--- src/rtl/sc_ctrl_pkg.sv ---
// ---------------------------------------------------------------------------
// sc_ctrl_pkg
// Shared constants for the interval controller and its counter core.
//   SC_WIDTH_DEF : default counter / limit width in bits
//   S_IDLE/S_RUN : controller state encoding (one bit, two states)
// ---------------------------------------------------------------------------
package sc_ctrl_pkg;

    localparam int   SC_WIDTH_DEF = 4;

    localparam logic S_IDLE = 1'b0;
    localparam logic S_RUN  = 1'b1;

endpackage

--- src/rtl/sc_count_core.sv ---
// ---------------------------------------------------------------------------
// sc_count_core
// WIDTH-bit synchronous up-counter with synchronous clear.
// Ports:
//   clk   in   rising-edge clock
//   reset in   synchronous active-high reset (count -> 0)
//   clr   in   synchronous clear, takes priority over en
//   en    in   increment by one at the clock edge
//   q     out  current count
// ---------------------------------------------------------------------------
module sc_count_core
    import sc_ctrl_pkg::*;
#(
    parameter int WIDTH = SC_WIDTH_DEF
) (
    input  logic             clk,
    input  logic             reset,
    input  logic             clr,
    input  logic             en,
    output logic [WIDTH-1:0] q
);

    logic [WIDTH-1:0] r_q;

    always_ff @(posedge clk) begin
        if (reset) begin
            r_q <= '0;
        end else if (clr) begin
            r_q <= '0;
        end else if (en) begin
            r_q <= r_q + 1'b1;
        end
    end

    assign q = r_q;

endmodule

--- src/rtl/sc_interval_ctrl.sv ---
// ---------------------------------------------------------------------------
// sc_interval_ctrl
// Interval sequencer around sc_count_core. Times one-shot intervals (done
// pulse) or periodic intervals (tick train) of limit+1 cycles.
// Ports:
//   clk       in   rising-edge clock
//   reset     in   synchronous active-high reset
//   start     in   begin interval (honoured in IDLE only)
//   stop      in   abort interval (honoured in RUN only; dominates start)
//   periodic  in   auto-restart select, captured on accepted start
//   limit     in   terminal count, captured on accepted start
//   pause     in   (only when SC_CTRL_PAUSE_EN is defined) hold the count
//   busy      out  high while in RUN
//   tick      out  one-cycle pulse when count reaches the captured limit
//   done      out  tick of a one-shot interval
//   count     out  current counter value
// Build option: define SC_CTRL_PAUSE_EN to add the pause input; otherwise
// the controller behaves as if pause were tied low.
// ---------------------------------------------------------------------------
module sc_interval_ctrl
    import sc_ctrl_pkg::*;
#(
    parameter int WIDTH = SC_WIDTH_DEF
) (
    input  logic             clk,
    input  logic             reset,
    input  logic             start,
    input  logic             stop,
    input  logic             periodic,
    input  logic [WIDTH-1:0] limit,
`ifdef SC_CTRL_PAUSE_EN
    input  logic             pause,
`endif
    output logic             busy,
    output logic             tick,
    output logic             done,
    output logic [WIDTH-1:0] count
);

    logic             r_state;
    logic             w_state_next;
    logic [WIDTH-1:0] r_limit;
    logic             r_periodic;
    logic             w_pause;
    logic             w_accept;
    logic             w_hit;
    logic             w_clr;
    logic             w_en;
    logic [WIDTH-1:0] w_count;

`ifdef SC_CTRL_PAUSE_EN
    assign w_pause = pause;
`else
    assign w_pause = 1'b0;
`endif

    // Start is accepted only from IDLE and only when stop is not also asserted.
    assign w_accept = (r_state == S_IDLE) && start && !stop;

    // Terminal count reached in a cycle that is not aborted or frozen.
    assign w_hit = (r_state == S_RUN) && (w_count == r_limit) && !stop && !w_pause;

    // State register
    always_ff @(posedge clk) begin
        if (reset) begin
            r_state <= S_IDLE;
        end else begin
            r_state <= w_state_next;
        end
    end

    // Interval configuration is frozen for the whole run.
    always_ff @(posedge clk) begin
        if (reset) begin
            r_limit    <= '0;
            r_periodic <= 1'b0;
        end else if (w_accept) begin
            r_limit    <= limit;
            r_periodic <= periodic;
        end
    end

    // Next-state logic
    always_comb begin
        w_state_next = r_state;
        case (r_state)
            S_IDLE: begin
                if (w_accept) begin
                    w_state_next = S_RUN;
                end
            end
            default: begin
                if (stop) begin
                    w_state_next = S_IDLE;
                end else if (w_hit && !r_periodic) begin
                    w_state_next = S_IDLE;
                end
            end
        endcase
    end

    // Output / counter-control logic. The counter is held cleared in IDLE,
    // so the first RUN cycle always shows 0; clearing at the terminal count
    // means an all-ones limit never wraps through 0 unseen.
    always_comb begin
        busy = 1'b0;
        tick = 1'b0;
        done = 1'b0;
        w_clr = 1'b1;
        w_en  = 1'b0;
        if (r_state == S_RUN) begin
            busy  = 1'b1;
            tick  = w_hit;
            done  = w_hit && !r_periodic;
            w_clr = stop || w_hit;
            w_en  = !w_pause;
        end
    end

    sc_count_core #(
        .WIDTH (WIDTH)
    ) u_count_core (
        .clk   (clk),
        .reset (reset),
        .clr   (w_clr),
        .en    (w_en),
        .q     (w_count)
    );

    assign count = w_count;

endmodule

--- config.mk ---
export PLATFORM = asap7
export DESIGN_NAME = sc_interval_ctrl
export DESIGN_NICKNAME = d
export VERILOG_FILES = /design/src/rtl/sc_ctrl_pkg.sv /design/src/rtl/sc_count_core.sv /design/src/rtl/sc_interval_ctrl.sv
export SDC_FILE = /design/constraint.sdc
export NUM_CORES = 1
export LEC_CHECK = 0
export BUFFER_PORTS_ARGS = -buffer_cell BUFx2_ASAP7_75t_R
export CORE_MARGIN = 3
export CORE_UTILIZATION = 30
export CORNER = WC
export DETAILED_ROUTE_END_ITERATION = 10
export GPL_ROUTABILITY_DRIVEN = 0
export PLACE_DENSITY_LB_ADDON = 0.15
export SYNTH_ARGS = -nofsm -noshare
export SYNTH_HDL_FRONTEND = slang
export SYNTH_HIERARCHICAL = 1
export SYNTH_MINIMUM_KEEP_SIZE = 0
export SYNTH_SLANG_ARGS = --single-unit
--- constraint.sdc ---
# times in ps, capacitances in fF
create_clock -name clk -period 795 [get_ports clk]
set_input_delay 159 -clock clk [delete_from_list [all_inputs] [get_ports clk]]
set_output_delay 159 -clock clk [all_outputs]
set_load 2 [all_outputs]
; Yosys cells after proc, flatten, opt, wreduce, memory -nomap -nowiden
; Index checks and enable logic that the tools add are counted.
[totals]
regBits = 10
inputBits = 9
out_inout_bits = 7
elab_cells = 24
[op_classes]
n_addsub = 1
n_eq_ne = 1
n_mux = 8
bitwise_logic = 1
reduce_logical = 9
[ops]
columns = cell, count
row1 = 1-bit two-way mux, 8
row2 = 1-bit logical AND, 5
row3 = "4-bit by 1-bit adder with 4-bit output, second input constant", 1
row4 = 4-bit equality test, 1
row5 = 1-bit logical NOT, 2
row6 = 2-bit OR reduction, 1
row7 = 1-bit logical OR, 1
row8 = 1-bit inverter, 1

; Logic depth before layout (Yosys ltp)
; Gate-level depths: netlist of run 1.
[logic_depth]
word_depth = 7
mapped_depth = 7
mapped_depth_nobuf = 7

; Modules after synthesis
; Netlist of run 1, hierarchy kept.
[modules_own_cells]
columns = mod, instances, cells_each, area_per_inst_um2, seq_area_each_um2
row1 = sc_interval_ctrl, 1, 40, 5.715, 1.750
row2 = sc_count_core, 1, 22, 3.135, 1.166

; Worst setup path after synthesis of run 1
; No wires, ideal clock.
[synth_path]
kind = reg2out
from = register u_count_core.r_q[0] (netlist: u_count_core/q[0])
to = output port done
arrival_ps = 281.3
t_required_ps = 636.0
setup_slack_ps = 354.7
stages_incl_launch_ff = 5
n_path_buf = 0
cell_sequence = DFFHQNx1 > INVx5 > XOR2x1 > AND4x2 > AND3x2
[synth_via]
elab_chain_len = 5
[synth_lines]
columns = item, line_no
row1 = from (decl), sc_count_core.sv:23  ; logic [WIDTH-1:0] r_q;
row2 = from (signal assigned), sc_count_core.sv:31  ; r_q <= r_q + 1'b1;
row3 = 4-bit equality test, sc_interval_ctrl.sv:61  ; assign w_hit = (r_state == S_RUN) && (w_count == r_limit) && !stop && !w_pause;
row4 = 1-bit logical AND (2 in a row), sc_interval_ctrl.sv:61
row5 = 1-bit logical AND, sc_interval_ctrl.sv:114  ; done = w_hit && !r_periodic;
row6 = 1-bit two-way mux, sc_interval_ctrl.sv:111  ; if (r_state == S_RUN) begin
row7 = to (decl), sc_interval_ctrl.sv:36  ; output logic done,
; No other way between the ends.

; Worst setup path after layout of run 1
; Same ends and word-level chain as after synthesis.

==> out/metrics.yaml, run 1 <==
clock_latency_ps: 58
grt_max_degree: 11
holdWs_ps: 90.2
rsz0062_at_grt: "no"
grt_pass1_wl_um: 283
cp_data_required_time_ps: 636
cp_max_fo: 6
synth-seq-cells: 10
wire_per_inst_um: 1.53
hpwlAfterDp_um: 154
grt_usage_pct: 1.75
fin_skew_ps: 4.14
p_leak_uw: 0.134
synth.avg_cell_area_um2: 0.143
dr.pass1.iters: 3
nets: 89
htree_num_levels: 1
die_area_um2: 131
critPathBufInv: 2
hold_violations: 0
ys_warn_count: 33
vias_per_cell: 4.97
relSlewSlack_pct: 45.5
post-route-period-util_pct: 67.8
row_count: 19
critical_path.max_stage_delay_ps: 118
vias: 581
final_area_um2: 11.1
final-setup-viol-count: 0
postCtsSetupRepairBufs: 0
power_density_mw_per_mm2: 2340
hold_buffers: 0
path_cells: "INVx5 -> XOR2x1 -> AND4x2 -> AND3x2 -> BUFx2"
io_buffers: 15
worst-slew-pin-transition_ps: 175
cp_slowest_cell: "DFFHQNx1"
ant_nets: 0
grt-ovfl-total: 0
clk_pin_slew_ps: 30
cts_resized: 0
drv_slew: 0
syn_inst: 62
fmax_ghz: 1.85
post-place-ws_ps: 324
dieWidth_um: 11.4
netlist_area_um2: 8.85
rrSetupSlack_ps: 386
maxCapViolCount: 0
io_pins: 16
cp_top_family: "flip-flops"
routed_wl_um: 179
drtIter0Drc: 10
worstSetupEndpointType: "primary output"
status: "finished, final reports clean"
cts-root-buf: "BUFx2"
num_antenna_cells: 0
synth_cell_types: 24
period_minus_slack_ps: 539
seq_area_frac_synth_pct: 32.9
placed_cell_area_um2: 10.7
critical_path_class: "reg -> out"
cts_tree: "built"
startpoint_type: "flip-flop"
tns_ps: 0
syn_nets: 71
die_h_um: 11.4
drcViolationCount: 0
fin_util_pct: 39.9
fin_ws_ps: 256
hold_class: "reg -> reg"
drive_above_1_share_pct: 54.4
area_growth_pct: 24.9
start_util_pct: 31.9
grt_pass1_vias: 574
ir_worst_vdd_mv: 1.09
cts_buffers: 3
clock-sinks: 10
cp.arrival_ps: 380
coreArea_um2: 27.7
cts.path.max_buffers: 2
==> cell type report <==
type / count / area (µm²)
Clock buffer: 4 / 0.335
Fill cell: 146 / 16.7
Inverter: 13 / 0.758
Multi-Input combinational cell: 37 / 4.84
Sequential cell: 10 / 2.92
Tap cell: 38 / 1.11
Timing Repair Buffer: 15 / 1.09
==> metal layers <==
layer	routed length (µm)	part of all wire, %	track usage [%]	up-vias
M5	22	12	1.38	0
M6	0	0	0	0
M4	9	5.0	1.07	15
M1	-	-	-	242
M2	72	40	3.60	303
M7	0	0	0	-
M3	74	41	2.70	21
==> power by group <==
part / internal, µW / leakage [µW] / total, µW / switching, µW
Combinational: 2.02 / 0.103 / 4.00 / 1.88
Clock: 4.78 / 0.00471 / 8.86 / 4.07
Sequential: 12.3 / 0.0264 / 13.0 / 0.645
Total: 19.1 / 0.134 / 25.9 / 6.60
==> through the flow <==
step	power, µW	cells
global placement	17.5	113
global route	26.9	117
CTS	26.3	117
finish	25.9	117
floorplan	16.6	62
detailed placement	17.5	113
==> kinds of logic (layout without fill, tap and decap cells) <==
family | count (synthesis) | after routing | share of synthesized area (%)
and+or+nand+nor | 19 | 19 | 24.4
buffers and inverters | 15 | 32 | 12.4
AOI/OAI and AO/OA | 14 | 14 | 22.6
DFF | 10 | 10 | 32.9
xor gates and xnor gates | 4 | 4 | 7.74
==> worst paths after layout <==
| kind | from | end | cells past startpoint |
|---|---|---|---|
| worst max-delay path | u_count_core/q[0]$_SDFFE_PP0P_ | done | 5 |
| worst min-delay path | r_limit[1]$_SDFFE_PP0P_ | r_limit[1]$_SDFFE_PP0P_ | 1 |
| worst max register to register | u_count_core/q[0]$_SDFFE_PP0P_ | u_count_core/q[2]$_SDFFE_PP0P_ | 7 |
| worst min register to register | r_limit[1]$_SDFFE_PP0P_ | r_limit[1]$_SDFFE_PP0P_ | 1 |
==> layout by cell type (no fill, tap or decap), types with 2 or more instances in the layout <==
cell / netlist / layout
AND3x1: 2 / 2
AND4x2: 6 / 6
AO21x1: 2 / 2
AOI211x1: 5 / 5
BUFx2: 1 / 18
DFFHQNx1: 10 / 10
INVx1: 9 / 9
INVx2: 2 / 2
NOR2x1: 2 / 2
OA21x2: 5 / 5
OA31x2: 2 / 2
OR3x2: 2 / 2
XOR2x1: 3 / 3
==> sequential cells by signal, summed over array words and instances (netlist names) <==
register        cells
r_limit             4
r_periodic          1
r_state             1
u_count_core/q      4
==> Yosys cell counts, drive strengths merged <==
| library cell | count | area (µm²) |
|---|---|---|
| AOI211 | 5 | 0.875 |
| NOR2 | 2 | 0.175 |
| AND2 | 1 | 0.0875 |
| OA31 | 2 | 0.437 |
| AND4 | 6 | 0.700 |
| BUF | 2 | 0.335 |
| XOR2 | 4 | 0.685 |
| NAND2 | 1 | 0.0875 |
| OR3 | 3 | 0.292 |
| AO21 | 2 | 0.175 |
| NOR3 | 1 | 0.160 |
| AND3 | 3 | 0.277 |
| OA21 | 5 | 0.510 |
| OR2 | 1 | 0.0875 |
| DFFHQN | 10 | 2.92 |
| AND5 | 1 | 0.292 |
| INV | 13 | 0.758 |
Power figures use the tool's default switching activity.
==> run 2, diff against run 1 <==
==> constraint.sdc (replaced) <==
# times in ps, capacitances in fF
create_clock -name clk -period 543 [get_ports clk]
set_input_delay 108.6 -clock clk [delete_from_list [all_inputs] [get_ports clk]]
set_output_delay 108.6 -clock clk [all_outputs]
set_load 2 [all_outputs]
==> run 2 against run 1 <==
- global-route usage about the same
- wire length down 0.56%
- largest cell class unchanged
- utilization unchanged
- sequential power up 47%
- non-clock buffer count unchanged
- first-iteration DRC count unchanged
- hold slack worse by 8.3 ps
- clock skew up 0.14 ps
==> out/metrics.yaml, run 2 (same netlist as run 1, synthesis figures left out) <==
grt_pass1_wl_um: 279  # -1.4%
p_leak_uw: 0.134  # unchanged
row_count: 19  # unchanged
drv_slew: 0  # unchanged
startpoint_type: "flip-flop"
cp_max_fo: 6  # unchanged
rrSetupSlack_ps: 134  # -252 ps
routed_wl_um: 178  # -0.56%
die_area_um2: 131  # unchanged
cp.arrival_ps: 380  # about the same
period_minus_slack_ps: 489
wire_per_inst_um: 1.52  # -0.56%
wl_m3_um: 69  # -6.8%
post-route-period-util_pct: 90.1
nets: 89  # unchanged
cts_resized: 0  # unchanged
start_util_pct: 31.9  # unchanged
final_cell_mix: "BUFx2, DFFHQNx1, INVx1, AND4x2"
vias: 579  # -0.34%
hp-start: "reset"
cts_buffers: 3  # unchanged
io_pins: 16  # unchanged
m2Wirelength_um: 72  # unchanged
vias_per_cell: 4.95  # -0.34%
coreArea_um2: 27.7  # unchanged
hold_violations: 0  # unchanged
grt_max_degree: 11  # unchanged
clock-sinks: 10  # unchanged
io_buffers: 15  # unchanged
final_common_cell: "BUFx2"
worstSetupEndpointType: "primary output"
worst-slew-pin-transition_ps: 176  # +1.47 ps
final-setup-viol-count: 0  # unchanged
hold_buffers: 0  # unchanged
drtIter0Drc: 10  # unchanged
post-place-ws_ps: 123  # -201 ps
htree_num_levels: 1  # unchanged
relSlewSlack_pct: 45.0  # -0.46 points
fin_ws_ps: 53.9  # -202 ps
worstReg2RegEnd: "u_count_core/q[2]$_SDFFE_PP0P_"
hpwlAfterDp_um: 152  # -1.2%
clock_latency_ps: 58  # about the same
postCtsSetupRepairBufs: 0  # unchanged
ir_worst_vdd_mv: 1.56  # +43%
min_path_cells: 2  # +1
hold_class: "in -> reg"
power_density_mw_per_mm2: 3420  # +46%
grt_pass1_vias: 566  # -1.4%
dr_wl_m4_um: 10  # +11%
clk_pin_slew_ps: 32  # +2 ps
cts.path.max_buffers: 2  # unchanged
maxCapViolCount: 0  # unchanged
reg2regPathDepth: 7  # unchanged
grt_usage_pct: 1.73  # -0.026 points
num_antenna_cells: 0  # unchanged
critical_path_class: "reg -> out"
hold-path-endpoint: "r_state$_SDFF_PP0_"
cts_tree: "built"
holdWs_ps: 81.9  # -8.29 ps
dieWidth_um: 11.4  # unchanged
rsz0062_at_grt: "no"
dr.pass1.iters: 3  # unchanged
cp_data_required_time_ps: 434  # -202 ps
drive_above_1_share_pct: 54.4  # unchanged
status: "finished, final reports clean"
die_h_um: 11.4  # unchanged
cts-root-buf: "BUFx2"
fmax_ghz: 2.04
tns_ps: 0  # unchanged
fillers: 140  # -4.1%
area_growth_pct: 24.9  # unchanged
grt-ovfl-total: 0  # unchanged
drcViolationCount: 0  # unchanged
fin_skew_ps: 4.28  # +0.137 ps
r2r_start: "u_count_core/q[0]$_SDFFE_PP0P_"
ant_nets: 0  # unchanged
-- run 2: how the worst max path moves through the flow --
stage / start / end / slack (ps)
5_1_grt: u_count_core/q[0]$_SDFFE_PP0P_ / done / 41
3_3_place_gp: u_count_core/q[0]$_SDFFE_PP0P_ / done / 124
2_1_floorplan: u_count_core/q[0]$_SDFFE_PP0P_ / u_count_core/q[2]$_SDFFE_PP0P_ / 148
3_5_place_dp: u_count_core/q[0]$_SDFFE_PP0P_ / done / 123
6_report: u_count_core/q[0]$_SDFFE_PP0P_ / done / 54
4_1_cts: u_count_core/q[0]$_SDFFE_PP0P_ / done / 52
-- run 2: power breakdown --
part,internal [µW],leakage [µW],switching [µW],total [µW]
clock,7.00,0.00471,5.96,13.0
combinational,2.95,0.103,2.75,5.80
sequential,18.1,0.0264,0.946,19.1
-- run 2: per-stage QoR --
step	instances	util (%)	total power, µW	area (µm²)
final	117	39.9	37.8	11.1
after detailed placement	113	38.7	25.5	10.7
after floorplan	62	-	24.3	8.85
after CTS	117	39.9	38.4	11.1
after global placement	113	38.7	25.6	10.7
after global routing	117	39.9	39.3	11.1
-- run 2: cell type report --
class / count / area (µm²) / area share, %
sequential: 10 / 2.92 / 26.4
timing repair buffer: 15 / 1.09 / 9.89
inverter: 13 / 0.758 / 6.86
tap: 38 / 1.11 / 10.0
clock buffer: 4 / 0.335 / 3.03
multi-input combinational: 37 / 4.84 / 43.8
-- run 2: metal layers --
metal / up-vias / share of wire (%) / GRT usage (%)
M5: 0 / 13 / 1.44
M6: 0 / 0 / 0
M4: 15 / 5.6 / 1.10
M2: 295 / 40 / 3.55
M1: 242 / - / -
M7: - / 0 / 0
M3: 27 / 39 / 2.56
-- run 2: worst max-delay path: stages, from the launching register on --
cell and delay [ps]:
DFFHQNx1 118, INVx5 30, XOR2x1 34, AND4x2 64, AND3x2 44, BUFx2 32
